$ cat config.mk
export PLATFORM = asap7
export DESIGN_NAME = id_ex_stage_flat
export DESIGN_NICKNAME = d
export VERILOG_FILES = /design/src/rtl/id_ex_if.sv /design/src/rtl/id_ex_stage.sv /design/src/flat_wrapper.sv
export SDC_FILE = /design/constraint.sdc
export NUM_CORES = 1
export LEC_CHECK = 0
export BUFFER_PORTS_ARGS = -buffer_cell BUFx2_ASAP7_75t_R
export CAP_MARGIN = 10
export CORE_MARGIN = 1
export CORE_UTILIZATION = 45
export CORNER = WC
export CTS_CLUSTER_SIZE = 40
export DETAILED_ROUTE_END_ITERATION = 6
export GPL_ROUTABILITY_DRIVEN = 1
export PLACE_DENSITY_LB_ADDON = 0.05
export SYNTH_ARGS = -nofsm -noshare
export SYNTH_HDL_FRONTEND = slang
export SYNTH_SLANG_ARGS = --single-unit
$ cat constraint.sdc
# times in ps, capacitances in fF
create_clock -name clk -period 1260 [get_ports clk]
set_clock_uncertainty 10 [all_clocks]
set_input_delay 126 -clock clk [delete_from_list [all_inputs] [get_ports clk]]
set_output_delay 126 -clock clk [all_outputs]
set_load 1 [all_outputs]
$ cat src/rtl/id_ex_if.sv
// Decode-to-execute bundle: decoded instruction in, registered copy and
// upstream stall/enable controls out.
interface id_ex_if #(
  parameter int XLEN  = 32,
  parameter int CNT_W = 16
);
  logic            id_valid;
  logic [XLEN-1:0] id_pc, id_rs1_data, id_rs2_data, id_imm;
  logic [4:0]      id_rs1, id_rs2, id_rd;
  logic            id_uses_rs1, id_uses_rs2;
  logic [2:0]      id_funct3;
  logic            id_inst30;
  logic [1:0]      id_alu_op;
  logic            id_reg_write, id_mem_read, id_mem_write;
  logic            id_mem_to_reg, id_branch, id_alu_src;
  logic            flush, hold;

  logic            ex_valid;
  logic [XLEN-1:0] ex_pc, ex_rs1_data, ex_rs2_data, ex_imm;
  logic [4:0]      ex_rs1, ex_rs2, ex_rd;
  logic            ex_uses_rs1, ex_uses_rs2;
  logic [2:0]      ex_funct3;
  logic            ex_inst30;
  logic [1:0]      ex_alu_op;
  logic            ex_reg_write, ex_mem_read, ex_mem_write;
  logic            ex_mem_to_reg, ex_branch, ex_alu_src;
  logic            stall, pc_write, if_id_write;
  logic [CNT_W-1:0] bubble_count;

  modport master (
    output id_valid, id_pc, id_rs1_data, id_rs2_data, id_imm, id_rs1, id_rs2, id_rd,
           id_uses_rs1, id_uses_rs2, id_funct3, id_inst30, id_alu_op, id_reg_write,
           id_mem_read, id_mem_write, id_mem_to_reg, id_branch, id_alu_src, flush, hold,
    input  ex_valid, ex_pc, ex_rs1_data, ex_rs2_data, ex_imm, ex_rs1, ex_rs2, ex_rd,
           ex_uses_rs1, ex_uses_rs2, ex_funct3, ex_inst30, ex_alu_op, ex_reg_write,
           ex_mem_read, ex_mem_write, ex_mem_to_reg, ex_branch, ex_alu_src,
           stall, pc_write, if_id_write, bubble_count
  );

  modport slave (
    input  id_valid, id_pc, id_rs1_data, id_rs2_data, id_imm, id_rs1, id_rs2, id_rd,
           id_uses_rs1, id_uses_rs2, id_funct3, id_inst30, id_alu_op, id_reg_write,
           id_mem_read, id_mem_write, id_mem_to_reg, id_branch, id_alu_src, flush, hold,
    output ex_valid, ex_pc, ex_rs1_data, ex_rs2_data, ex_imm, ex_rs1, ex_rs2, ex_rd,
           ex_uses_rs1, ex_uses_rs2, ex_funct3, ex_inst30, ex_alu_op, ex_reg_write,
           ex_mem_read, ex_mem_write, ex_mem_to_reg, ex_branch, ex_alu_src,
           stall, pc_write, if_id_write, bubble_count
  );
endinterface

$ cat src/rtl/id_ex_stage.sv
// ID/EX pipeline register with load-use hazard detection, bubble insertion
// and a saturating bubble counter for performance debug.
module id_ex_stage #(
  parameter int XLEN  = 32,
  parameter int CNT_W = 16
) (
  input logic   clk,
  input logic   rst,
  id_ex_if.slave bus
);
  typedef struct packed {
    logic            valid;
    logic [XLEN-1:0] pc;
    logic [XLEN-1:0] rs1_data;
    logic [XLEN-1:0] rs2_data;
    logic [XLEN-1:0] imm;
    logic [4:0]      rs1;
    logic [4:0]      rs2;
    logic [4:0]      rd;
    logic            uses_rs1;
    logic            uses_rs2;
    logic [2:0]      funct3;
    logic            inst30;
    logic [1:0]      alu_op;
    logic            reg_write;
    logic            mem_read;
    logic            mem_write;
    logic            mem_to_reg;
    logic            branch;
    logic            alu_src;
  } stage_t;

  stage_t           stage_q, stage_d, id_s;
  logic [CNT_W-1:0] cnt_q, cnt_d;
  logic             stall_d, bump_d, rs_match_d;

  always_comb begin
    id_s = '{valid: bus.id_valid, pc: bus.id_pc, rs1_data: bus.id_rs1_data,
             rs2_data: bus.id_rs2_data, imm: bus.id_imm, rs1: bus.id_rs1,
             rs2: bus.id_rs2, rd: bus.id_rd, uses_rs1: bus.id_uses_rs1,
             uses_rs2: bus.id_uses_rs2, funct3: bus.id_funct3, inst30: bus.id_inst30,
             alu_op: bus.id_alu_op, reg_write: bus.id_reg_write,
             mem_read: bus.id_mem_read, mem_write: bus.id_mem_write,
             mem_to_reg: bus.id_mem_to_reg, branch: bus.id_branch,
             alu_src: bus.id_alu_src};

    // A bubble (all zeros) has valid=0 and rd=0, so it can never be a hazard source.
    rs_match_d = (bus.id_uses_rs1 && (stage_q.rd == bus.id_rs1)) ||
                 (bus.id_uses_rs2 && (stage_q.rd == bus.id_rs2));
    stall_d = bus.id_valid && !bus.flush && stage_q.valid && stage_q.mem_read &&
              (stage_q.rd != 5'd0) && rs_match_d;

    stage_d = stage_q;
    bump_d  = 1'b0;
    if (bus.flush) begin
      stage_d = '0;
      bump_d  = 1'b1;
    end else if (bus.hold) begin
      stage_d = stage_q;
    end else if (stall_d) begin
      stage_d = '0;
      bump_d  = 1'b1;
    end else begin
      stage_d = id_s;
    end

    cnt_d = (bump_d && !(&cnt_q)) ? cnt_q + 1'b1 : cnt_q;
  end

  always_ff @(posedge clk) begin
    if (rst) begin
      stage_q <= '0;
      cnt_q   <= '0;
    end else begin
      stage_q <= stage_d;
      cnt_q   <= cnt_d;
    end
  end

  assign bus.ex_valid      = stage_q.valid;
  assign bus.ex_pc         = stage_q.pc;
  assign bus.ex_rs1_data   = stage_q.rs1_data;
  assign bus.ex_rs2_data   = stage_q.rs2_data;
  assign bus.ex_imm        = stage_q.imm;
  assign bus.ex_rs1        = stage_q.rs1;
  assign bus.ex_rs2        = stage_q.rs2;
  assign bus.ex_rd         = stage_q.rd;
  assign bus.ex_uses_rs1   = stage_q.uses_rs1;
  assign bus.ex_uses_rs2   = stage_q.uses_rs2;
  assign bus.ex_funct3     = stage_q.funct3;
  assign bus.ex_inst30     = stage_q.inst30;
  assign bus.ex_alu_op     = stage_q.alu_op;
  assign bus.ex_reg_write  = stage_q.reg_write;
  assign bus.ex_mem_read   = stage_q.mem_read;
  assign bus.ex_mem_write  = stage_q.mem_write;
  assign bus.ex_mem_to_reg = stage_q.mem_to_reg;
  assign bus.ex_branch     = stage_q.branch;
  assign bus.ex_alu_src    = stage_q.alu_src;
  assign bus.stall         = stall_d;
  assign bus.pc_write      = !stall_d && !bus.hold;
  assign bus.if_id_write   = !stall_d && !bus.hold;
  assign bus.bubble_count  = cnt_q;
endmodule
$ cat src/flat_wrapper.sv
// flat-port wrapper written by rule: the top's interface ports become plain ports
module id_ex_stage_flat 
#(
  parameter int XLEN  = 32,
  parameter int CNT_W = 16
)
  (clk, rst, bus_id_valid, bus_id_pc, bus_id_rs1_data, bus_id_rs2_data, bus_id_imm, bus_id_rs1, bus_id_rs2, bus_id_rd, bus_id_uses_rs1, bus_id_uses_rs2, bus_id_funct3, bus_id_inst30, bus_id_alu_op, bus_id_reg_write, bus_id_mem_read, bus_id_mem_write, bus_id_mem_to_reg, bus_id_branch, bus_id_alu_src, bus_flush, bus_hold, bus_ex_valid, bus_ex_pc, bus_ex_rs1_data, bus_ex_rs2_data, bus_ex_imm, bus_ex_rs1, bus_ex_rs2, bus_ex_rd, bus_ex_uses_rs1, bus_ex_uses_rs2, bus_ex_funct3, bus_ex_inst30, bus_ex_alu_op, bus_ex_reg_write, bus_ex_mem_read, bus_ex_mem_write, bus_ex_mem_to_reg, bus_ex_branch, bus_ex_alu_src, bus_stall, bus_pc_write, bus_if_id_write, bus_bubble_count);
  id_ex_if #(.XLEN(XLEN), .CNT_W(CNT_W)) bus_i ();
  input logic clk;
  input logic rst;
  input wire logic [$bits(bus_i.id_valid)-1:0] bus_id_valid;
  input wire logic [$bits(bus_i.id_pc)-1:0] bus_id_pc;
  input wire logic [$bits(bus_i.id_rs1_data)-1:0] bus_id_rs1_data;
  input wire logic [$bits(bus_i.id_rs2_data)-1:0] bus_id_rs2_data;
  input wire logic [$bits(bus_i.id_imm)-1:0] bus_id_imm;
  input wire logic [$bits(bus_i.id_rs1)-1:0] bus_id_rs1;
  input wire logic [$bits(bus_i.id_rs2)-1:0] bus_id_rs2;
  input wire logic [$bits(bus_i.id_rd)-1:0] bus_id_rd;
  input wire logic [$bits(bus_i.id_uses_rs1)-1:0] bus_id_uses_rs1;
  input wire logic [$bits(bus_i.id_uses_rs2)-1:0] bus_id_uses_rs2;
  input wire logic [$bits(bus_i.id_funct3)-1:0] bus_id_funct3;
  input wire logic [$bits(bus_i.id_inst30)-1:0] bus_id_inst30;
  input wire logic [$bits(bus_i.id_alu_op)-1:0] bus_id_alu_op;
  input wire logic [$bits(bus_i.id_reg_write)-1:0] bus_id_reg_write;
  input wire logic [$bits(bus_i.id_mem_read)-1:0] bus_id_mem_read;
  input wire logic [$bits(bus_i.id_mem_write)-1:0] bus_id_mem_write;
  input wire logic [$bits(bus_i.id_mem_to_reg)-1:0] bus_id_mem_to_reg;
  input wire logic [$bits(bus_i.id_branch)-1:0] bus_id_branch;
  input wire logic [$bits(bus_i.id_alu_src)-1:0] bus_id_alu_src;
  input wire logic [$bits(bus_i.flush)-1:0] bus_flush;
  input wire logic [$bits(bus_i.hold)-1:0] bus_hold;
  output wire logic [$bits(bus_i.ex_valid)-1:0] bus_ex_valid;
  output wire logic [$bits(bus_i.ex_pc)-1:0] bus_ex_pc;
  output wire logic [$bits(bus_i.ex_rs1_data)-1:0] bus_ex_rs1_data;
  output wire logic [$bits(bus_i.ex_rs2_data)-1:0] bus_ex_rs2_data;
  output wire logic [$bits(bus_i.ex_imm)-1:0] bus_ex_imm;
  output wire logic [$bits(bus_i.ex_rs1)-1:0] bus_ex_rs1;
  output wire logic [$bits(bus_i.ex_rs2)-1:0] bus_ex_rs2;
  output wire logic [$bits(bus_i.ex_rd)-1:0] bus_ex_rd;
  output wire logic [$bits(bus_i.ex_uses_rs1)-1:0] bus_ex_uses_rs1;
  output wire logic [$bits(bus_i.ex_uses_rs2)-1:0] bus_ex_uses_rs2;
  output wire logic [$bits(bus_i.ex_funct3)-1:0] bus_ex_funct3;
  output wire logic [$bits(bus_i.ex_inst30)-1:0] bus_ex_inst30;
  output wire logic [$bits(bus_i.ex_alu_op)-1:0] bus_ex_alu_op;
  output wire logic [$bits(bus_i.ex_reg_write)-1:0] bus_ex_reg_write;
  output wire logic [$bits(bus_i.ex_mem_read)-1:0] bus_ex_mem_read;
  output wire logic [$bits(bus_i.ex_mem_write)-1:0] bus_ex_mem_write;
  output wire logic [$bits(bus_i.ex_mem_to_reg)-1:0] bus_ex_mem_to_reg;
  output wire logic [$bits(bus_i.ex_branch)-1:0] bus_ex_branch;
  output wire logic [$bits(bus_i.ex_alu_src)-1:0] bus_ex_alu_src;
  output wire logic [$bits(bus_i.stall)-1:0] bus_stall;
  output wire logic [$bits(bus_i.pc_write)-1:0] bus_pc_write;
  output wire logic [$bits(bus_i.if_id_write)-1:0] bus_if_id_write;
  output wire logic [$bits(bus_i.bubble_count)-1:0] bus_bubble_count;
  assign bus_i.id_valid = bus_id_valid;
  assign bus_i.id_pc = bus_id_pc;
  assign bus_i.id_rs1_data = bus_id_rs1_data;
  assign bus_i.id_rs2_data = bus_id_rs2_data;
  assign bus_i.id_imm = bus_id_imm;
  assign bus_i.id_rs1 = bus_id_rs1;
  assign bus_i.id_rs2 = bus_id_rs2;
  assign bus_i.id_rd = bus_id_rd;
  assign bus_i.id_uses_rs1 = bus_id_uses_rs1;
  assign bus_i.id_uses_rs2 = bus_id_uses_rs2;
  assign bus_i.id_funct3 = bus_id_funct3;
  assign bus_i.id_inst30 = bus_id_inst30;
  assign bus_i.id_alu_op = bus_id_alu_op;
  assign bus_i.id_reg_write = bus_id_reg_write;
  assign bus_i.id_mem_read = bus_id_mem_read;
  assign bus_i.id_mem_write = bus_id_mem_write;
  assign bus_i.id_mem_to_reg = bus_id_mem_to_reg;
  assign bus_i.id_branch = bus_id_branch;
  assign bus_i.id_alu_src = bus_id_alu_src;
  assign bus_i.flush = bus_flush;
  assign bus_i.hold = bus_hold;
  assign bus_ex_valid = bus_i.ex_valid;
  assign bus_ex_pc = bus_i.ex_pc;
  assign bus_ex_rs1_data = bus_i.ex_rs1_data;
  assign bus_ex_rs2_data = bus_i.ex_rs2_data;
  assign bus_ex_imm = bus_i.ex_imm;
  assign bus_ex_rs1 = bus_i.ex_rs1;
  assign bus_ex_rs2 = bus_i.ex_rs2;
  assign bus_ex_rd = bus_i.ex_rd;
  assign bus_ex_uses_rs1 = bus_i.ex_uses_rs1;
  assign bus_ex_uses_rs2 = bus_i.ex_uses_rs2;
  assign bus_ex_funct3 = bus_i.ex_funct3;
  assign bus_ex_inst30 = bus_i.ex_inst30;
  assign bus_ex_alu_op = bus_i.ex_alu_op;
  assign bus_ex_reg_write = bus_i.ex_reg_write;
  assign bus_ex_mem_read = bus_i.ex_mem_read;
  assign bus_ex_mem_write = bus_i.ex_mem_write;
  assign bus_ex_mem_to_reg = bus_i.ex_mem_to_reg;
  assign bus_ex_branch = bus_i.ex_branch;
  assign bus_ex_alu_src = bus_i.ex_alu_src;
  assign bus_stall = bus_i.stall;
  assign bus_pc_write = bus_i.pc_write;
  assign bus_if_id_write = bus_i.if_id_write;
  assign bus_bubble_count = bus_i.bubble_count;
  id_ex_stage #(.XLEN(XLEN), .CNT_W(CNT_W)) u_core (.clk(clk), .rst(rst), .bus(bus_i));
endmodule
==> Yosys cells after proc, flatten, opt, wreduce, memory -nomap -nowiden <==
Cells that the tools add are included.
{ "word_totals": {"elab_cells": 44, "regBits": 174, "out_inout_bits": 177} }
{ "op_classes": {"n_reduce_logical": 17, "n_mux": 4, "n_eq_ne": 2, "addsub": 1} }
{ "op_table": {"columns": ["cell", "count"], "rows": [
  ["158-bit 2-to-1 mux", 1],
  ["16-bit by 1-bit adder with 16-bit output, second input constant", 1],
  ["16-bit AND reduction", 1],
  ["5-bit == test", 2],
  ["1-bit logical AND", 9],
  ["5-bit nonzero test", 1],
  ["1-bit zero test", 4],
  ["1-bit 2-to-1 mux", 3],
  ["2-bit OR reduction", 1],
  ["1-bit logical OR", 1]
]} }

==> Depth between registers and ports, before layout <==
{ "depth": {"word_depth": 10, "ltp_mapped": 9, "ltp_nobuf": 6} }

==> Worst setup path after synthesis <==
OpenSTA, ideal clock, no wires.
{ "synth_path": {"path_kind": "input port to output port", "startpoint": "input port bus_id_rs2[2]", "endpoint": "output port bus_pc_write", "t_arrival_ps": 401.1, "n_path_buf": 3, "required_ps": 1124.0, "stages": 7, "setup_slack_ps": 722.9, "cell_sequence": "XOR2x2 > AND4x1 > AOI22x1 > OA21x2 > BUFx6f > BUFx6f > BUFx2"} }
{ "synth_via": {"elab_chain_len": 6} }
{ "synth_rtl": {"columns": ["item", "line_no", "rtl"], "rows": [
  ["start, declared", "flat_wrapper.sv:17", "input wire logic [$bits(bus_i.id_rs2)-1:0] bus_id_rs2;"],
  ["5-bit == test", "id_ex_stage.sv:49", "(bus.id_uses_rs2 && (stage_q.rd == bus.id_rs2));"],
  ["1-bit logical AND", "id_ex_stage.sv:49", null],
  ["1-bit logical OR", "id_ex_stage.sv:48", "rs_match_d = (bus.id_uses_rs1 && (stage_q.rd == bus.id_rs1)) ||"],
  ["1-bit logical AND", "id_ex_stage.sv:51", "(stage_q.rd != 5'd0) && rs_match_d;"],
  ["1-bit zero test", null, null],
  ["1-bit logical AND", null, null],
  ["end, declared", "flat_wrapper.sv:52", "output wire logic [$bits(bus_i.pc_write)-1:0] bus_pc_write;"]
]} }
Every way passes these cells.

==> Worst setup path after layout <==
{ "layout_path": {"startpoint": "register u_core.stage_q, in the netlist u_core.bus.ex_rd[3]", "endpoint": "output port bus_if_id_write"} }
{ "layout_via": {"elab_chain_len": 6, "word_cells_on_any_way": 10, "classes_between": "eq/ne (2); reduce/logical (8)"} }
{ "layout_rtl": {"columns": ["item", "line_no", "rtl"], "rows": [
  ["start, declared", "id_ex_stage.sv:33", "stage_t stage_q, stage_d, id_s;"],
  ["start signal, assigned", "id_ex_stage.sv:75", "stage_q <= stage_d;"],
  ["5-bit == test (on tied branches)", "id_ex_stage.sv:48, id_ex_stage.sv:49", null],
  ["1-bit logical AND (on tied branches)", "id_ex_stage.sv:48, id_ex_stage.sv:49", null],
  ["1-bit logical OR", "id_ex_stage.sv:48", null],
  ["1-bit logical AND (*)", "id_ex_stage.sv:51", null],
  ["1-bit zero test (*)", "id_ex_stage.sv:101", "assign bus.if_id_write = !stall_d && !bus.hold;"],
  ["1-bit logical AND (*)", "id_ex_stage.sv:101", null],
  ["end, declared", "flat_wrapper.sv:53", "output wire logic [$bits(bus_i.if_id_write)-1:0] bus_if_id_write;"]
]} }
Mark *: on every way between the ends. The rest lies on a longest branch, timed or not.

==> results.md <==
* Crit path DAT at around 560 ps
* Critical path required time at approximately 1100 ps
* Final Hold Vio Count at 0
* Worst Path Buf+Inv at 1
* Syn Nets at 980
* Die ar. at roughly 330 um2
* Most common cell in the netlist: INVx1
* Initial core utilization at approximately 46%
* Max Cap Viol at 0
* RePlAce Congestion at between 0.5 and 0.6
* DR vias at 8074
* Proportion of layout cells with a drive suffix above 1 at a little under 60%
* Setup TNS Final at 0 ps
* Min Hold Slack at between 10 and 15 ps
* HPWL Detailed at ~1.9 mm
* TritonCTS Buffers at 17
* Seq cells post-synth at between 150 and 200
* Synth top area share at between 40% and 50%
* # diodes at 0
* Routed vias/inst at 6.45
* DRT iter0 DRCs at 116
* Fill count at approximately 1400
* Std cell rows at between 50 and 60
* Multi-input gate area at roughly 52 um2
* Asr flop ratio synth at 0%
* Core area at about 260 um2
* Top post-synthesis cells by count: INVx1 (181), DFFHQNx1 (174), AND2x4 (109)
* Top FF cell, synth: DFFHQNx1
* Worst-path clk slew at about 26 ps
* Min-Delay Path Class: input port to register
* Total power at between 0.0002 and 0.0003 W
* CP startpoint kind: register
* Tcrit/Tclk final at 55.2%
* Post-CTS setup buffers at 0
* Post-route ant nets at 0
* Non-filler instance count after layout at 1251
* Nets at around 1300
* Leakage at 2050 nW
* DRC at 0
* Failing checks: max-slew violations
* Crit. End Element: output pin
* Crit path largest cell delay at 109 ps
* Wire length after detailed routing at approximately 2.6 mm
* Status: finished, violations left
* RSZ-0062 raised after global routing: false
* Pwr Density at between 1500 and 2000 nW/um2
* Synth warnings at 1
* Max transition margin at -4.58%
* Maximum VDD drop at slightly above 0.0009 V
* H-tree levels at 4
* Post-cts sizing count at 0
* Final min period at 696 ps
* Cell Chain, Critical Path: AND5x1 -> OR5x1 -> OA21x2 -> BUFx2
* Overall die width at roughly 18 um
* Post-synthesis sequential area ratio at between 40% and 50%
* Placed cell count at about 1200
* Layout area overhead at 23.7%
* Critical path peak fanout at 36
* CP Class: register to output pin
* Max Clk Rate at about 1400 MHz
* Routed len/inst at ~2.1 um
* Largest net degree at the start of global routing at 130
* Max clock buf depth at 2
* GRT Util Overall at a little under a tenth
* Root Buffer: BUFx4
* Sequential Area at between 50 and 60 um2
* Worst-Margin Slew at ~330 ps
* Vias in the first global route at between 7000 and 8000
* Post-synth cell types at 34
* Clock Latency Late Sink at roughly 130 ps
* Total I/O pin count at 339
* Total gr overflow at 0
* CP max-delay cell: DFFHQNx1
* Average size of a mapped cell at ~0.14 um2
* CTS tree: done
* Synth area leaders: DFFHQNx1 (43%), AND2x4 (13%), AO22x2 (11%)
* Final setup violating endpoints at 0
* Largest area contributor in the netlist: DFFHQNx1
* First-pass GRT wire length at 3.93 mm
* Top Family by Delay on Critical Path: simple AND/OR/NAND/NOR gates
* Slew Viols, Final at 37
* Post-CTS Hold Buffers at 0
* CTS sink count at 174
* Synthesized instance count at between 800 and 900
* Netlist Area Pre-Place at 118 um2
* I/O Buffers at ~340
* Die height at between 15 and 20 um
* DRT Pass-1 Iters at 4
-- cells by family (layout without fill, tap and decap cells) --
family / count (synthesis) / in the layout / synth area share [%]
flip-flops: 174 / 174 / 43.1
AO/OA/AOI/OAI: 187 / 187 / 21.8
AND/OR/NAND/NOR: 208 / 208 / 21.4
XOR/XNOR: 8 / 8 / 1.09
buffers and inverters: 241 / 556 / 12.7
-- metal layers --
metal	routed length (um)	global-route usage, %	vias to the layer above
M7	0	0	-
M2	1050	22.7	4120
M3	1020	15.0	531
M4	364	5.40	187
M1	-	-	3236
M6	0	0	0
M5	201	4.05	0
-- worst register-to-register path, stage by stage (launching register included) --
cell and delay (ps):
DFFHQNx1 109, AND5x1 73, OR5x1 60, OA21x2 110, BUFx5 133, AO22x1 112, AND2x4 31
-- layout make-up --
type / count / area share, %
clock buffers: 19 / 2.41
repair buffers: 343 / 17.3
flip-flops and latches: 174 / 34.8
inverters: 181 / 5.43
clock inverters: 13 / 1.88
multi-input cells: 403 / 35.8
well taps: 118 / 2.36
-- power by group --
group	internal, W	total (W)	leakage [nW]	switching (W)
combinational	0.0000213	0.0000389	1500	0.0000161
clock	0.0000512	0.000106	97.9	0.0000549
sequential	0.000133	0.000135	454	0.00000129
total	0.000206	0.000280	2050	0.0000723
-- stage by stage --
stage / utilization, % / instance area, um2 / setup WS (ps)
after floorplan: - / 118 / 723
after global placement: 54.2 / 139 / 593
after detailed placement: 54.2 / 139 / 590
after CTS: 56.7 / 146 / 565
after global routing: 56.7 / 146 / 545
final: 56.7 / 146 / 564
-- layout by cell type, fill, tap and decap left out, types with 3 or more instances in the layout --
cell type	synthesis	layout
NOR2x1	7	7
AOI21x1	3	3
AND2x2	53	53
AND2x4	109	109
AO22x2	89	89
OR3x1	5	5
OAI21x1	3	3
AO22x1	70	70
INVx5	0	3
CKINVDCx6p67	0	3
BUFx2	43	340
OA211x2	3	3
DFFHQNx1	174	174
INVx1	181	181
AO21x1	10	10
BUFx10	0	16
AND3x2	5	5
INVx6	0	3
AND3x1	5	5
OR5x1	4	4
OR4x1	5	5
NAND2x1	6	6
XOR2x2	7	7
-- worst paths after layout --
path / depth (start not counted) / slack, ps / from / end
worst min-delay path: 2 / 13 / rst / u_core.bus.bubble_count[15]
worst max-delay path: 4 / 564 / u_core.bus.ex_rd[3] / bus_if_id_write
worst max register to register: 6 / 601 / u_core.bus.ex_rd[3] / u_core.bus.ex_rs1_data[7]
worst min register to register: 1 / 77 / u_core.bus.bubble_count[15] / u_core.bus.bubble_count[15]
Power figures use the tool's default switching activity.
